File: config.mk
export PLATFORM = asap7
export DESIGN_NAME = event_delay_tracker
export DESIGN_NICKNAME = d
export VERILOG_FILES = /design/src/rtl/edt_pkg.sv /design/src/rtl/event_delay_chan.sv /design/src/rtl/event_delay_tracker.sv
export SDC_FILE = /design/constraint.sdc
export NUM_CORES = 1
export LEC_CHECK = 0
export BUFFER_PORTS_ARGS = -buffer_cell BUFx2_ASAP7_75t_R
export CAP_MARGIN = 20
export CORE_MARGIN = 1
export CORE_UTILIZATION = 50
export CORNER = TC
export DETAILED_ROUTE_END_ITERATION = 10
export GPL_ROUTABILITY_DRIVEN = 0
export HOLD_SLACK_MARGIN = 10.0
export PLACE_DENSITY = 0.84
export SETUP_SLACK_MARGIN = 2.0
export SLEW_MARGIN = 10
export SYNTH_ARGS = -nofsm -noshare
export SYNTH_HDL_FRONTEND = slang
export SYNTH_SLANG_ARGS = --single-unit
File: constraint.sdc
# times in ps, capacitances in fF
create_clock -name clk -period 420 [get_ports clk]
set_input_delay 84 -clock clk [delete_from_list [all_inputs] [get_ports clk]]
set_output_delay 84 -clock clk [all_outputs]
set_load 3 [all_outputs]
File: src/rtl/edt_pkg.sv
// Shared constants and helpers for the event delay tracker.
package edt_pkg;

  localparam int BYPASS_REG  = 0;
  localparam int BYPASS_COMB = 1;

  // All-ones value for a counter of the given width; capped at 64 bits.
  function automatic logic [63:0] cnt_max(input int unsigned width);
    return (width >= 64) ? {64{1'b1}} : ((64'd1 << width) - 64'd1);
  endfunction

endpackage

File: src/rtl/event_delay_chan.sv
// One tracker channel: saturating elapsed-clock counter, first/seen flags,
// sampled condition and the delay compare.
module event_delay_chan
  import edt_pkg::*;
#(
  parameter int CNT_W  = 32,
  parameter int BYPASS = BYPASS_REG
) (
  input  logic             clk,
  input  logic             rst,
  input  logic             signal,
  input  logic             condition,
  input  logic             clr,
  input  logic [CNT_W-1:0] target,
  output logic [CNT_W-1:0] num,
  output logic             no_signal_yet,
  output logic             hit,
  output logic             first,
  output logic             cond_out,
  output logic             saturated
);

  localparam logic [CNT_W-1:0] CntMax = CNT_W'(cnt_max(CNT_W));

  logic [CNT_W-1:0] cnt_q, cnt_d;
  logic             seen_q, seen_d;
  logic             first_done_q, first_done_d;
  logic             cond_q, cond_d;

  always_comb begin
    cnt_d        = cnt_q;
    seen_d       = seen_q;
    first_done_d = first_done_q;
    cond_d       = cond_q;
    if (clr) begin
      cnt_d        = '0;
      seen_d       = 1'b0;
      first_done_d = 1'b0;
      cond_d       = 1'b0;
    end else if (signal) begin
      cnt_d        = CNT_W'(1);
      seen_d       = 1'b1;
      first_done_d = 1'b1;
      cond_d       = condition;
    end else if (cnt_q != CntMax) begin
      // Counting continues while never signalled; saturated masks that case.
      cnt_d = cnt_q + CNT_W'(1);
    end
  end

  always_ff @(posedge clk) begin
    if (rst) begin
      cnt_q        <= '0;
      seen_q       <= 1'b0;
      first_done_q <= 1'b0;
      cond_q       <= 1'b0;
    end else begin
      cnt_q        <= cnt_d;
      seen_q       <= seen_d;
      first_done_q <= first_done_d;
      cond_q       <= cond_d;
    end
  end

  generate
    if (BYPASS == BYPASS_COMB) begin : g_comb
      assign num           = signal ? '0 : cnt_q;
      assign no_signal_yet = signal ? 1'b0 : ~seen_q;
      assign cond_out      = signal ? condition : cond_q;
    end else begin : g_reg
      assign num           = cnt_q;
      assign no_signal_yet = ~seen_q;
      assign cond_out      = cond_q;
    end
  endgenerate

  assign hit       = ~no_signal_yet & (num == target);
  assign first     = signal & ~first_done_q;
  assign saturated = seen_q & (cnt_q == CntMax);

endmodule

File: src/rtl/event_delay_tracker.sv
// Multi-channel elapsed-clock tracker: NCH independent channels plus the
// any_hit reduction.
module event_delay_tracker
  import edt_pkg::*;
#(
  parameter int NCH    = 4,
  parameter int CNT_W  = 32,
  parameter int BYPASS = BYPASS_REG
) (
  input  logic                 clk,
  input  logic                 rst,
  input  logic [NCH-1:0]       signal,
  input  logic [NCH-1:0]       condition,
  input  logic [NCH-1:0]       clr,
  input  logic [NCH*CNT_W-1:0] target,
  output logic [NCH*CNT_W-1:0] num,
  output logic [NCH-1:0]       no_signal_yet,
  output logic [NCH-1:0]       hit,
  output logic [NCH-1:0]       first,
  output logic [NCH-1:0]       cond_out,
  output logic [NCH-1:0]       saturated,
  output logic                 any_hit
);

  for (genvar c = 0; c < NCH; c++) begin : g_chan
    event_delay_chan #(
      .CNT_W  (CNT_W),
      .BYPASS (BYPASS)
    ) u_chan (
      .clk           (clk),
      .rst           (rst),
      .signal        (signal[c]),
      .condition     (condition[c]),
      .clr           (clr[c]),
      .target        (target[c*CNT_W +: CNT_W]),
      .num           (num[c*CNT_W +: CNT_W]),
      .no_signal_yet (no_signal_yet[c]),
      .hit           (hit[c]),
      .first         (first[c]),
      .cond_out      (cond_out[c]),
      .saturated     (saturated[c])
    );
  end

  assign any_hit = |hit;

endmodule
==> results.md, run 1 <==
- Status: finished, violations left
- Failing checks: setup timing
- Post-synthesis net count: 1,137
- Startpoint types: flip-flop
- Core ar.: 241 µm²
- CP Class: flip-flop to primary output
- Adder-Cell Fraction of Synth Area: 0%
- XOR/XNOR Fraction of Synth Area: 13.4%
- Ports: 291
- Netlist cell types: 33
- CTS buffer count: 17
- Fin. max-slew vios: 0
- Most Crowded Layer GR: M2
- Simple-gate share of the synthesized area: 28.2%
- Hold Crit Class: primary input to flip-flop
- CP peak stage delay: 61 ps
- CP endpoint kind: primary output
- Clock-pin slew on the worst setup and hold paths: 17 ps
- Cell area after layout: 159 µm²
- Drt total wl: 3.33 mm
- Utilization after layout: between 60% and 70%
- Count leader, synth: INVx1
- Worst slack, placed: 16.9 ps
- Setup TNS: -58.1 ps
- Clock Latency Late Sink: 85 ps
- Yosys Warn Count: 1
- Htree depth: 4
- Post-synthesis compound-gate area fraction: between 10% and 20%
- Synth area leaders: DFFHQNx1, XNOR2x2, OR4x1
- M2 Use GR: 28.6%
- DP Area: ~150 µm²
- Ant. Diodes: 0
- Total clock sinks: 136
- PortBufs: 290
- DRC: 0
- Post-synthesis sequential area ratio: 32.1%
- Die width: 17.7 µm
- Most Frequent Cell on Critical Path: OR4x1
- Pwr/cell area: roughly 6000 nW/µm²
- Slowest-stage cell, CP: DFFHQNx1
- Ys async rst share: 0%
- Total overflow reported by the global router: 0
- Clock Skews: slightly below 7 ps
- Via count: between 10k and 15k
- Final worst-path setup slack: -27.5 ps
- CP arrival: between 300 and 400 ps
- Synth area leader: DFFHQNx1
- CP cell instances: XNOR2x2 > OR4x1 > OR5x1 > OR4x1 > NOR2x1 > OR4x1 > BUFx3
- Ratio of cells with drive above 1 in the final layout: 48.4%
- Fin crit share: 107%
- Vias/cell: between 7 and 8
- Commonest cells in the netlist: INVx1, DFFHQNx1, XNOR2x2, OR4x1, OR3x1
- Number of buffers and inverters on the critical path: 1
- CP top delay family: simple AND/OR/NAND/NOR gates
- Routed WL per cell: 2.28 µm
- Nets: 1,474
- Mapped cell area: 123 µm²
- Routed Antenna Nets: 0
- Root buffer cell: BUFx4
- Die span in y: about 18 µm
- Synthesized area per cell: 0.124 µm²
- First-pass GRT wire length: 5.10 mm
- Fmax achieved: 2230 MHz
- Largest net degree at the start of global routing: 28
- Lkg Pwr: 161 nW
- DIE AREA: 314 µm²
- Vias in the first global route: 9,928
- DR iter-0 viols: 232
- DRT Pass-1 Iters: 4
- RSZ-0062 raised after global routing: true
- Peak fanout along the critical path: 2
- M3 usage: 23.7%
- Max_cap viols: 0
- Worst Path Required: between 300 and 400 ps
- Min Clock Period, post-route: ~450 ps
- R2r setup slk: 11 ps
- Hpwl dp: ~2.7 mm
- Synthesized instance count: approximately 1,000
- Top-area cell type share of the netlist area: 32.1%
- Core Rows: 57
- Hold Vio Cnt, Final: 0
- Area grow syn2layout: 28.9%
- Primary FF master, synth: DFFHQNx1
- M4 global-route usage: under 10%
- Setup-failing EPs final: 4
- Initial Utilization: 51.2%
- Yosys reg bits: 136
- GRT Total Usage: 12.4%
- Clock Path Buffers: 2
- CTS tree: done
- Main combinational cell family by area after synthesis: simple AND/OR/NAND/NOR gates
- Slew @ Worst Pin: 105 ps
- Normalized max-slew margin: 67.2%
- Max rail drop VDD: 0.00293 V
## cells in the final DEF, fill, tap and decap left out, types with 35 or more instances in the layout
| cell type | n |
|---|---|
| INVx1 | 156 |
| BUFx2 | 283 |
| XNOR2x2 | 82 |
| OAI21x1 | 35 |
| DFFHQNx1 | 124 |
| AND2x2 | 36 |
| BUFx3 | 87 |
| OR3x1 | 55 |
| NAND2x1 | 37 |
| OR4x1 | 80 |
| AND3x1 | 53 |
## cell type report
type | instances | area (µm²)
fillers | 1197 | 81.9
well taps | 114 | 3.32
repair buffers | 376 | 29.1
flip-flops and latches | 136 | 39.8
clock buffers | 23 | 5.67
inverters | 156 | 6.82
clock inverters | 9 | 1.39
multi-input cells | 645 | 72.9
## per-stage QoR
step / cells / hold WS [ps] / total power, mW
after floorplan: 995 / 60.1 / 0.443
after global placement: 1381 / 62.7 / 0.476
after detailed placement: 1381 / 65.6 / 0.477
after CTS: 1451 / 27.2 / 0.951
after global routing: 1459 / 24.6 / 0.965
final: 1459 / 29.1 / 0.950
## power breakdown
group	leakage, nW	switching (mW)	internal, mW
Clock	9.98	0.182	0.303
Sequential	30.4	0.00202	0.386
Combinational	120	0.0324	0.0447
## what timing repair did
item | CTS | global route
endpoints found under the setup margin | 9 | 9
setup buffers | 38 | 8
resized for setup | 20 | 13
hold buffers | 0 | 0
pin swaps | 29 | 10
## flip-flops by register name, summed over array words and instances, names as in the netlist
register and flops:
g_chan.u_chan.cond_out 4, g_chan.u_chan.num 128, g_chan.u_chan.seen_q 3, g_chan.u_chan.first_done_q 1
## metal layers
metal / vias up / wire (µm)
M7: - / 0
M6: 0 / 0
M5: 0 / 144
M4: 162 / 468
M3: 889 / 1510
M2: 5563 / 1200
M1: 4100 / -
## logic make-up (layout without fill, tap and decap cells)
kind of cell / after synthesis / in the layout
XOR/XNOR: 103 / 103
AO/OA/AOI/OAI: 177 / 177
flip-flops: 136 / 136
buffers and inverters: 214 / 564
AND/OR/NAND/NOR: 365 / 365
## worst paths after layout
check / start / cells past startpoint / to
worst min register to register: g_chan[0].u_chan.num[11]$_SDFFE_PP0P_ / 1 / g_chan[0].u_chan.num[11]$_SDFFE_PP0P_
worst max register to register: g_chan[1].u_chan.num[2]$_SDFFE_PP0P_ / 9 / g_chan[1].u_chan.num[27]$_SDFFE_PP0P_
worst min-delay path: signal[1] / 2 / g_chan[1].u_chan.seen_q$_SDFFE_PP0P_
worst max-delay path: g_chan[2].u_chan.num[0]$_SDFFE_PP0P_ / 7 / any_hit
(Power assumes the default switching activity.)
==> run 2, diff against run 1 <==
--- a/config.mk
+++ b/config.mk
@@ -5,6 +5,7 @@
 export SDC_FILE = /design/constraint.sdc
 export NUM_CORES = 1
 export LEC_CHECK = 0
+export ABC_CLOCK_PERIOD_IN_PS = 420
 export BUFFER_PORTS_ARGS = -buffer_cell BUFx2_ASAP7_75t_R
 export CAP_MARGIN = 20
 export CORE_MARGIN = 1
@@ -18,4 +19,6 @@
 export SLEW_MARGIN = 10
 export SYNTH_ARGS = -nofsm -noshare
 export SYNTH_HDL_FRONTEND = slang
+export SYNTH_HIERARCHICAL = 1
+export SYNTH_MINIMUM_KEEP_SIZE = 0
 export SYNTH_SLANG_ARGS = --single-unit
==> run 2 against run 1 <==
The run still ends with setup timing unresolved. Setup slack improved by 11 ps. Wire length increased by 8.2%. Hold slack got worse by 1.3 ps. Sequential cell count unchanged. Die area increased by 4.6%. Global-route usage increased by 0.37 points. Sequential share of layout area decreased by 1.0 points. Count of clock-buffer cells in the layout increased by 2. Clock power decreased by 6.0%. Design area increased by 4.1%. Final cell count increased by 4.9%. Clock skew decreased by 0.21 ps.
==> results.md, run 2 <==
- Status: finished, violations left
- Failing checks: setup timing
- Worst Path Required: approximately 340 ps
- Clock Latency Late Sink: 86 ps
- Die width: 18.1 µm
- Yosys reg bits: 136
- Final worst-path setup slack: -16.0 ps
- Mapped cell area: 130 µm²
- Fmax achieved: between 2000 and 2500 MHz
- WL M3: between 1.5 and 2 mm
- CP endpoint kind: primary output
- Root buffer cell: BUFx4
- Lkg Pwr: 165 nW
- R2R cell count: 8
- XOR/XNOR Fraction of Synth Area: 10.4%
- Fin crit share: 104%
- GRT Total Usage: 12.8%
- Core Rows: 59
- Max reg flops: 128
- Htree depth: 4
- Max_cap viols: 0
- Netlist cell types: 29
- Hold Vio Cnt, Final: 0
- Post-synthesis sequential area ratio: 30.6%
- Total clock sinks: 136
- Post-synthesis net count: 1,191
- Synthesized instance count: approximately 1.0k
- Setup TNS: -21.1 ps
- Slew @ Worst Pin: ~130 ps
- Max rail drop VDD: 0.00309 V
- Hold depth: 2
- Nets: between 1.5k and 2k
- Min Clock Period, post-route: 436 ps
- Initial Utilization: between 50% and 60%
- Fin. max-slew vios: 0
- Primary FF master, synth: DFFHQNx1
- Post-route M2 wirelength: 1.21 mm
- Most Frequent Cell on Critical Path: OR4x1
- DIE AREA: 328 µm²
- Largest net degree at the start of global routing: 29
- Core ar.: 255 µm²
- DRC: 0
- Total overflow reported by the global router: 0
- Hold Crit Class: primary input to flip-flop
- Vias/cell: 7.62
- Setup-failing EPs final: 3
- RSZ-0062 raised after global routing: true
- PortBufs: 290
- Pwr/cell area: 5580 nW/µm²
- Yosys Warn Count: 36
- Ant. Diodes: 0
- Slowest-stage cell, CP: DFFHQNx1
- Post-synthesis compound-gate area fraction: 23.9%
- Simple-gate share of the synthesized area: 26.5%
- Startpoint types: flip-flop
- CTS tree: done
- Synth area leaders: DFFHQNx1, XNOR2x2, OR4x1
- First-pass GRT wire length: 5.41 mm
- Fillers: 1,307
- M4 routed wirelength: roughly 490 µm
- Vias in the first global route: 10.8k
- DRT Pass-1 Iters: 6
- Synth area leader: DFFHQNx1
- Commonest non-fill, non-tap cell in the layout: BUFx2
- DR iter-0 viols: 267
- CP cell instances: XNOR2x2 > AO21x1 > OR4x1 > OR4x1 > NOR3x1 > OR4x1 > BUFx3
- Drt total wl: 3.60 mm
- Die span in y: 18.1 µm
- Count leader, synth: INVx1
- Number of buffers and inverters on the critical path: 1
- Critical path depth in cells: 7
- Commonest cells after routing, fill and taps aside: BUFx2, INVx1, DFFHQNx1
- Synthesized area per cell: ~0.12 µm²
- CTS buffer count: 17
- Clock Skews: 6.75 ps
- Peak fanout along the critical path: 4
- Ports: 291
- Hold_buf cts: 0
- CP arrival: 352 ps
- CP Class: flip-flop to primary output
- Adder-Cell Fraction of Synth Area: 0%
- Commonest cells in the netlist: INVx1, DFFHQNx1, OR4x1, XNOR2x2, OR3x1
- Clock Path Buffers: 2
- Hpwl dp: 2.78 mm
- Hold slack: 27.8 ps
- Ratio of cells with drive above 1 in the final layout: 47.1%
- CP peak stage delay: approximately 66 ps
- Main combinational cell family by area after synthesis: simple AND/OR/NAND/NOR gates
- CP top delay family: simple AND/OR/NAND/NOR gates
- Area grow syn2layout: 27.5%
- Routed Antenna Nets: 0
- Clock-pin slew on the worst setup and hold paths: ~17 ps
- Normalized max-slew margin: 60.5%
- Ys async rst share: 0%
- Via count: between 10k and 15k
- Top-area cell type share of the netlist area: 30.6%
- Routed WL per cell: 2.35 µm
==> run 2: changes by cell type after synthesis, sizes merged, moves of 16 or more <==
| cell | previous run | this run |
|---|---|---|
| OR4 | 82 | 101 |
| AND3 | 54 | 36 |
| OR3 | 56 | 76 |
| AO21 | 28 | 48 |
| XOR2 | 21 | 0 |
| NAND2 | 37 | 4 |
| INV | 156 | 172 |
| OA211 | 29 | 56 |
==> run 2: kinds of logic after synthesis <==
group                     count (synthesis)
buffers and inverters                   220
AOI/OAI and AO/OA                       252
DFF                                     136
and+or+nand+nor                         357
xor gates and xnor gates                 84
==> run 2: path summary, 6_finish.rpt <==
check | slack [ps] | endpoint | start
min | 28 | g_chan[0].u_chan/first_done_q$_SDFFE_PP0P_ | signal[0]
min reg2reg | 63 | g_chan[0].u_chan/num[31]$_SDFFE_PP0P_ | g_chan[0].u_chan/num[31]$_SDFFE_PP0P_
max | -16 | any_hit | g_chan[3].u_chan/num[30]$_SDFFE_PP0P_
max reg2reg | 44 | g_chan[1].u_chan/num[24]$_SDFFE_PP0P_ | g_chan[1].u_chan/num[0]$_SDFFE_PP0P_
==> run 2: power by group <==
part	leakage, nW	internal [mW]	switching, mW
Clock	9.16	0.282	0.173
Sequential	30.1	0.386	0.00220
Combinational	126	0.0453	0.0343
==> run 2: final cells by class <==
type | count | area (µm²) | share of cell area, %
Multi-Input combinational cell | 693 | 78.9 | 47.7
Clock inverter | 7 | 1.15 | 0.696
Clock buffer | 25 | 5.44 | 3.28
Sequential cell | 136 | 39.7 | 24.0
Tap cell | 118 | 3.44 | 2.08
Inverter | 172 | 7.63 | 4.61
Timing Repair Buffer | 379 | 29.2 | 17.7
==> run 2: metrics by stage <==
step | utilization, % | setup slack, ps | area, µm² | power, mW | std cells
CTS | 63.9 | -15.8 | 163 | 0.925 | 1507
floorplan | - | 52.3 | 130 | 0.442 | 1049
global placement | 59.4 | 34.5 | 152 | 0.477 | 1421
global route | 64.8 | -25.1 | 166 | 0.940 | 1530
finish | 64.8 | -16.0 | 166 | 0.924 | 1530
detailed placement | 59.4 | 33.8 | 152 | 0.478 | 1421
==> run 2: what timing repair did <==
item,CTS,global route
setup buffers,54,23
endpoints found under the setup margin,9,9
pin swaps,18,19
gates resized for setup,21,7
==> run 2: routing by layer <==
metal | up-vias | global-route usage, % | part of all wire, %
M3 | 1012 | 25.8 | 47
M6 | 0 | 0 | 0
M1 | 4416 | - | -
M2 | 6026 | 28.0 | 34
M4 | 209 | 4.64 | 14
M7 | - | 0 | 0
M5 | 2 | 4.13 | 5.3
==> run 3, diff against run 2 <==
--- a/config.mk
+++ b/config.mk
@@ -5,16 +5,15 @@
 export SDC_FILE = /design/constraint.sdc
 export NUM_CORES = 1
 export LEC_CHECK = 0
-export ABC_CLOCK_PERIOD_IN_PS = 420
-export BUFFER_PORTS_ARGS = -buffer_cell BUFx2_ASAP7_75t_R
+export BUFFER_PORTS_ARGS = -buffer_cell BUFx4_ASAP7_75t_R
 export CAP_MARGIN = 20
 export CORE_MARGIN = 1
-export CORE_UTILIZATION = 50
+export CORE_UTILIZATION = 30
 export CORNER = TC
 export DETAILED_ROUTE_END_ITERATION = 10
 export GPL_ROUTABILITY_DRIVEN = 0
 export HOLD_SLACK_MARGIN = 10.0
-export PLACE_DENSITY = 0.84
+export PLACE_DENSITY = 0.58
 export SETUP_SLACK_MARGIN = 2.0
 export SLEW_MARGIN = 10
 export SYNTH_ARGS = -nofsm -noshare
==> run 3 against run 2 <==
Sequential cell count is the same. Clock power rose by 4.4%. Sequential power is essentially flat. Largest cell class unchanged. Power increased by 4.1%. First-iteration DRC count is 33% lower. The run still ends with setup timing unresolved. Hold slack got worse by 1.3 ps. Combinational power is 21% higher. Count of clock-buffer cells in the layout rose by 2. Wire length up 15%.
==> results.md, run 3 (synthesis gave the netlist of run 2 again) <==
- Failing checks: setup timing
- Power share of the combinational group: 10.1%
- Hold Crit Class: primary input to flip-flop
- Max rail drop VDD: 0.00269 V
- Normalized max-slew margin: approximately 60%
- CP arrival: approximately 370 ps
- Clock Path Buffers: 2
- Area grow syn2layout: 36.2%
- GRT Total Usage: 9.57%
- Vias in the first global route: 10.9k
- Peak fanout along the critical path: 4
- Fillers: 2,174
- Fmax achieved: 2230 MHz
- Fin. max-slew vios: 0
- Hold Vio Cnt, Final: 0
- Setup-failing EPs final: 7
- Max reg flops: 128
- Utilization after layout: 41.6%
- Clock Latency Late Sink: 92 ps
- R2r setup slk: 38 ps
- DR iter-0 viols: 178
- Sw power: 0.206 mW
- Routed WL per cell: 2.61 µm
- Vias/cell: about 7.4
- DRT Pass-1 Iters: 3
- Routed Antenna Nets: 0
- Clock Skews: between 7 and 8 ps
- Ports: 291
- PortBufs: 290
- DIE AREA: between 500 and 600 µm²
- Cell area after layout: between 150 and 200 µm²
- Slew @ Worst Pin: 128 ps
- DRC: 0
- Commonest non-fill, non-tap cell in the layout: BUFx4
- Status: finished, violations left
- RSZ-0062 raised after global routing: true
- Nets: approximately 1.6k
- Final worst-path setup slack: -29.0 ps
- CTS buffer count: 17
- Ant. Diodes: 0
- Total clock sinks: roughly 140
- Clock-pin slew on the worst setup and hold paths: ~17 ps
- CP Class: flip-flop to primary output
- Lkg Pwr: 191 nW
- First-pass GRT wire length: 6.21 mm
- Worst Path Required: 336 ps
- P_int: between 0.7 and 0.8 mW
- CTS tree: done
- Sw Ratio: between 20% and 30%
- Hpwl dp: ~3.2 mm
- Multi-input gate area: 79.0 µm²
- Largest net degree at the start of global routing: 29
- Startpoint types: flip-flop
- Flop pwr share: 40.4%
- Via count: 11.7k
- Die width: around 23 µm
- Htree depth: 4
- Clock power share: 49.5%
- DP Area: 163 µm²
- Die span in y: roughly 23 µm
- Fin crit share: 107%
- Min Clock Period, post-route: about 450 ps
- Ratio of cells with drive above 1 in the final layout: 47.7%
- Initial Utilization: 30.5%
- Root buffer cell: BUFx4
- Core Rows: 76
- Sequential standard cell area: slightly below 40 µm²
- CP endpoint kind: primary output
- Commonest cells after routing, fill and taps aside: BUFx4, INVx1, DFFHQNx1
- Max_cap viols: 0
- Core ar.: 426 µm²
- Pwr/cell area: 5430 nW/µm²
- Drt total wl: slightly above 4 mm
- Total overflow reported by the global router: 0
[run 3: changes by cell type in the layout (fill, tap and decap cells not counted), moves of 3 or more]
| cell | delta |
|---|---|
| BUFx6f | +3 |
| BUFx3 | +21 |
| BUFx2 | -285 |
| INVx3 | +3 |
| BUFx4 | +283 |
[run 3: metrics by stage]
stage	hold WS (ps)	setup TNS (ps)	power, mW	setup WS [ps]	instances
after global placement	66.1	0	0.494	19.5	1476
after CTS	19.4	-136	0.966	-38.7	1573
final	26.5	-66.5	0.961	-29.0	1587
after global routing	15.4	-209	0.983	-47.8	1587
after floorplan	60.5	0	0.442	52.3	1049
after detailed placement	65.7	0	0.494	18.7	1476
[run 3: critical path: stages, from the launching register on]
cell,delay (ps)
DFFHQNx1,66
XNOR2x2,41
AO21x1,22
OR4x1,38
OR4x1,39
NOR3x1,21
OR4x1,26
BUFx6f,19
[run 3: per-layer routing]
metal  share of wire, %  track usage [%]  routed length (µm)
M2                   41             21.6                1700
M3                   46             18.1                1910
M4                  8.3             3.66                 344
M5                  4.4             3.61                 183
M6                    0                0                   0
M7                    0                0                   0
[run 3: power groups by stage]
stage | clock, mW | sequential, mW | combinational (mW)
6_report | 0.476 | 0.388 | 0.0969
5_1_grt | 0.495 | 0.387 | 0.101
4_1_cts | 0.481 | 0.388 | 0.0964
3_5_place_dp | 0 | 0.401 | 0.0929
3_3_place_gp | 0 | 0.401 | 0.0928
2_1_floorplan | 0 | 0.401 | 0.0407
[run 3: path summary, 6_finish.rpt]
kind	start	to	cells past startpoint
max	g_chan[3].u_chan/num[30]$_SDFFE_PP0P_	any_hit	7
min reg2reg	g_chan[3].u_chan/num[31]$_SDFFE_PP0P_	g_chan[3].u_chan/num[31]$_SDFFE_PP0P_	1
min	signal[1]	g_chan[1].u_chan/first_done_q$_SDFFE_PP0P_	2
max reg2reg	g_chan[0].u_chan/num[1]$_SDFFE_PP0P_	g_chan[0].u_chan/num[24]$_SDFFE_PP0P_	8
[run 3: area by class of cell]
type,count,area share [%]
Clock buffer,27,3.41
Clock inverter,5,0.223
Inverter,172,4.30
Multi-Input combinational cell,693,44.6
Sequential cell,136,22.5
Tap cell,152,2.51
Timing Repair Buffer,402,22.4
[run 3: timing repair]
action / CTS / global route
setup endpoints to repair: 9 / 9
gates cloned: 0 / 0
hold buffers: 0 / 0
resized for setup: 26 / 4
setup buffers: 65 / 14
pin swaps: 30 / 16
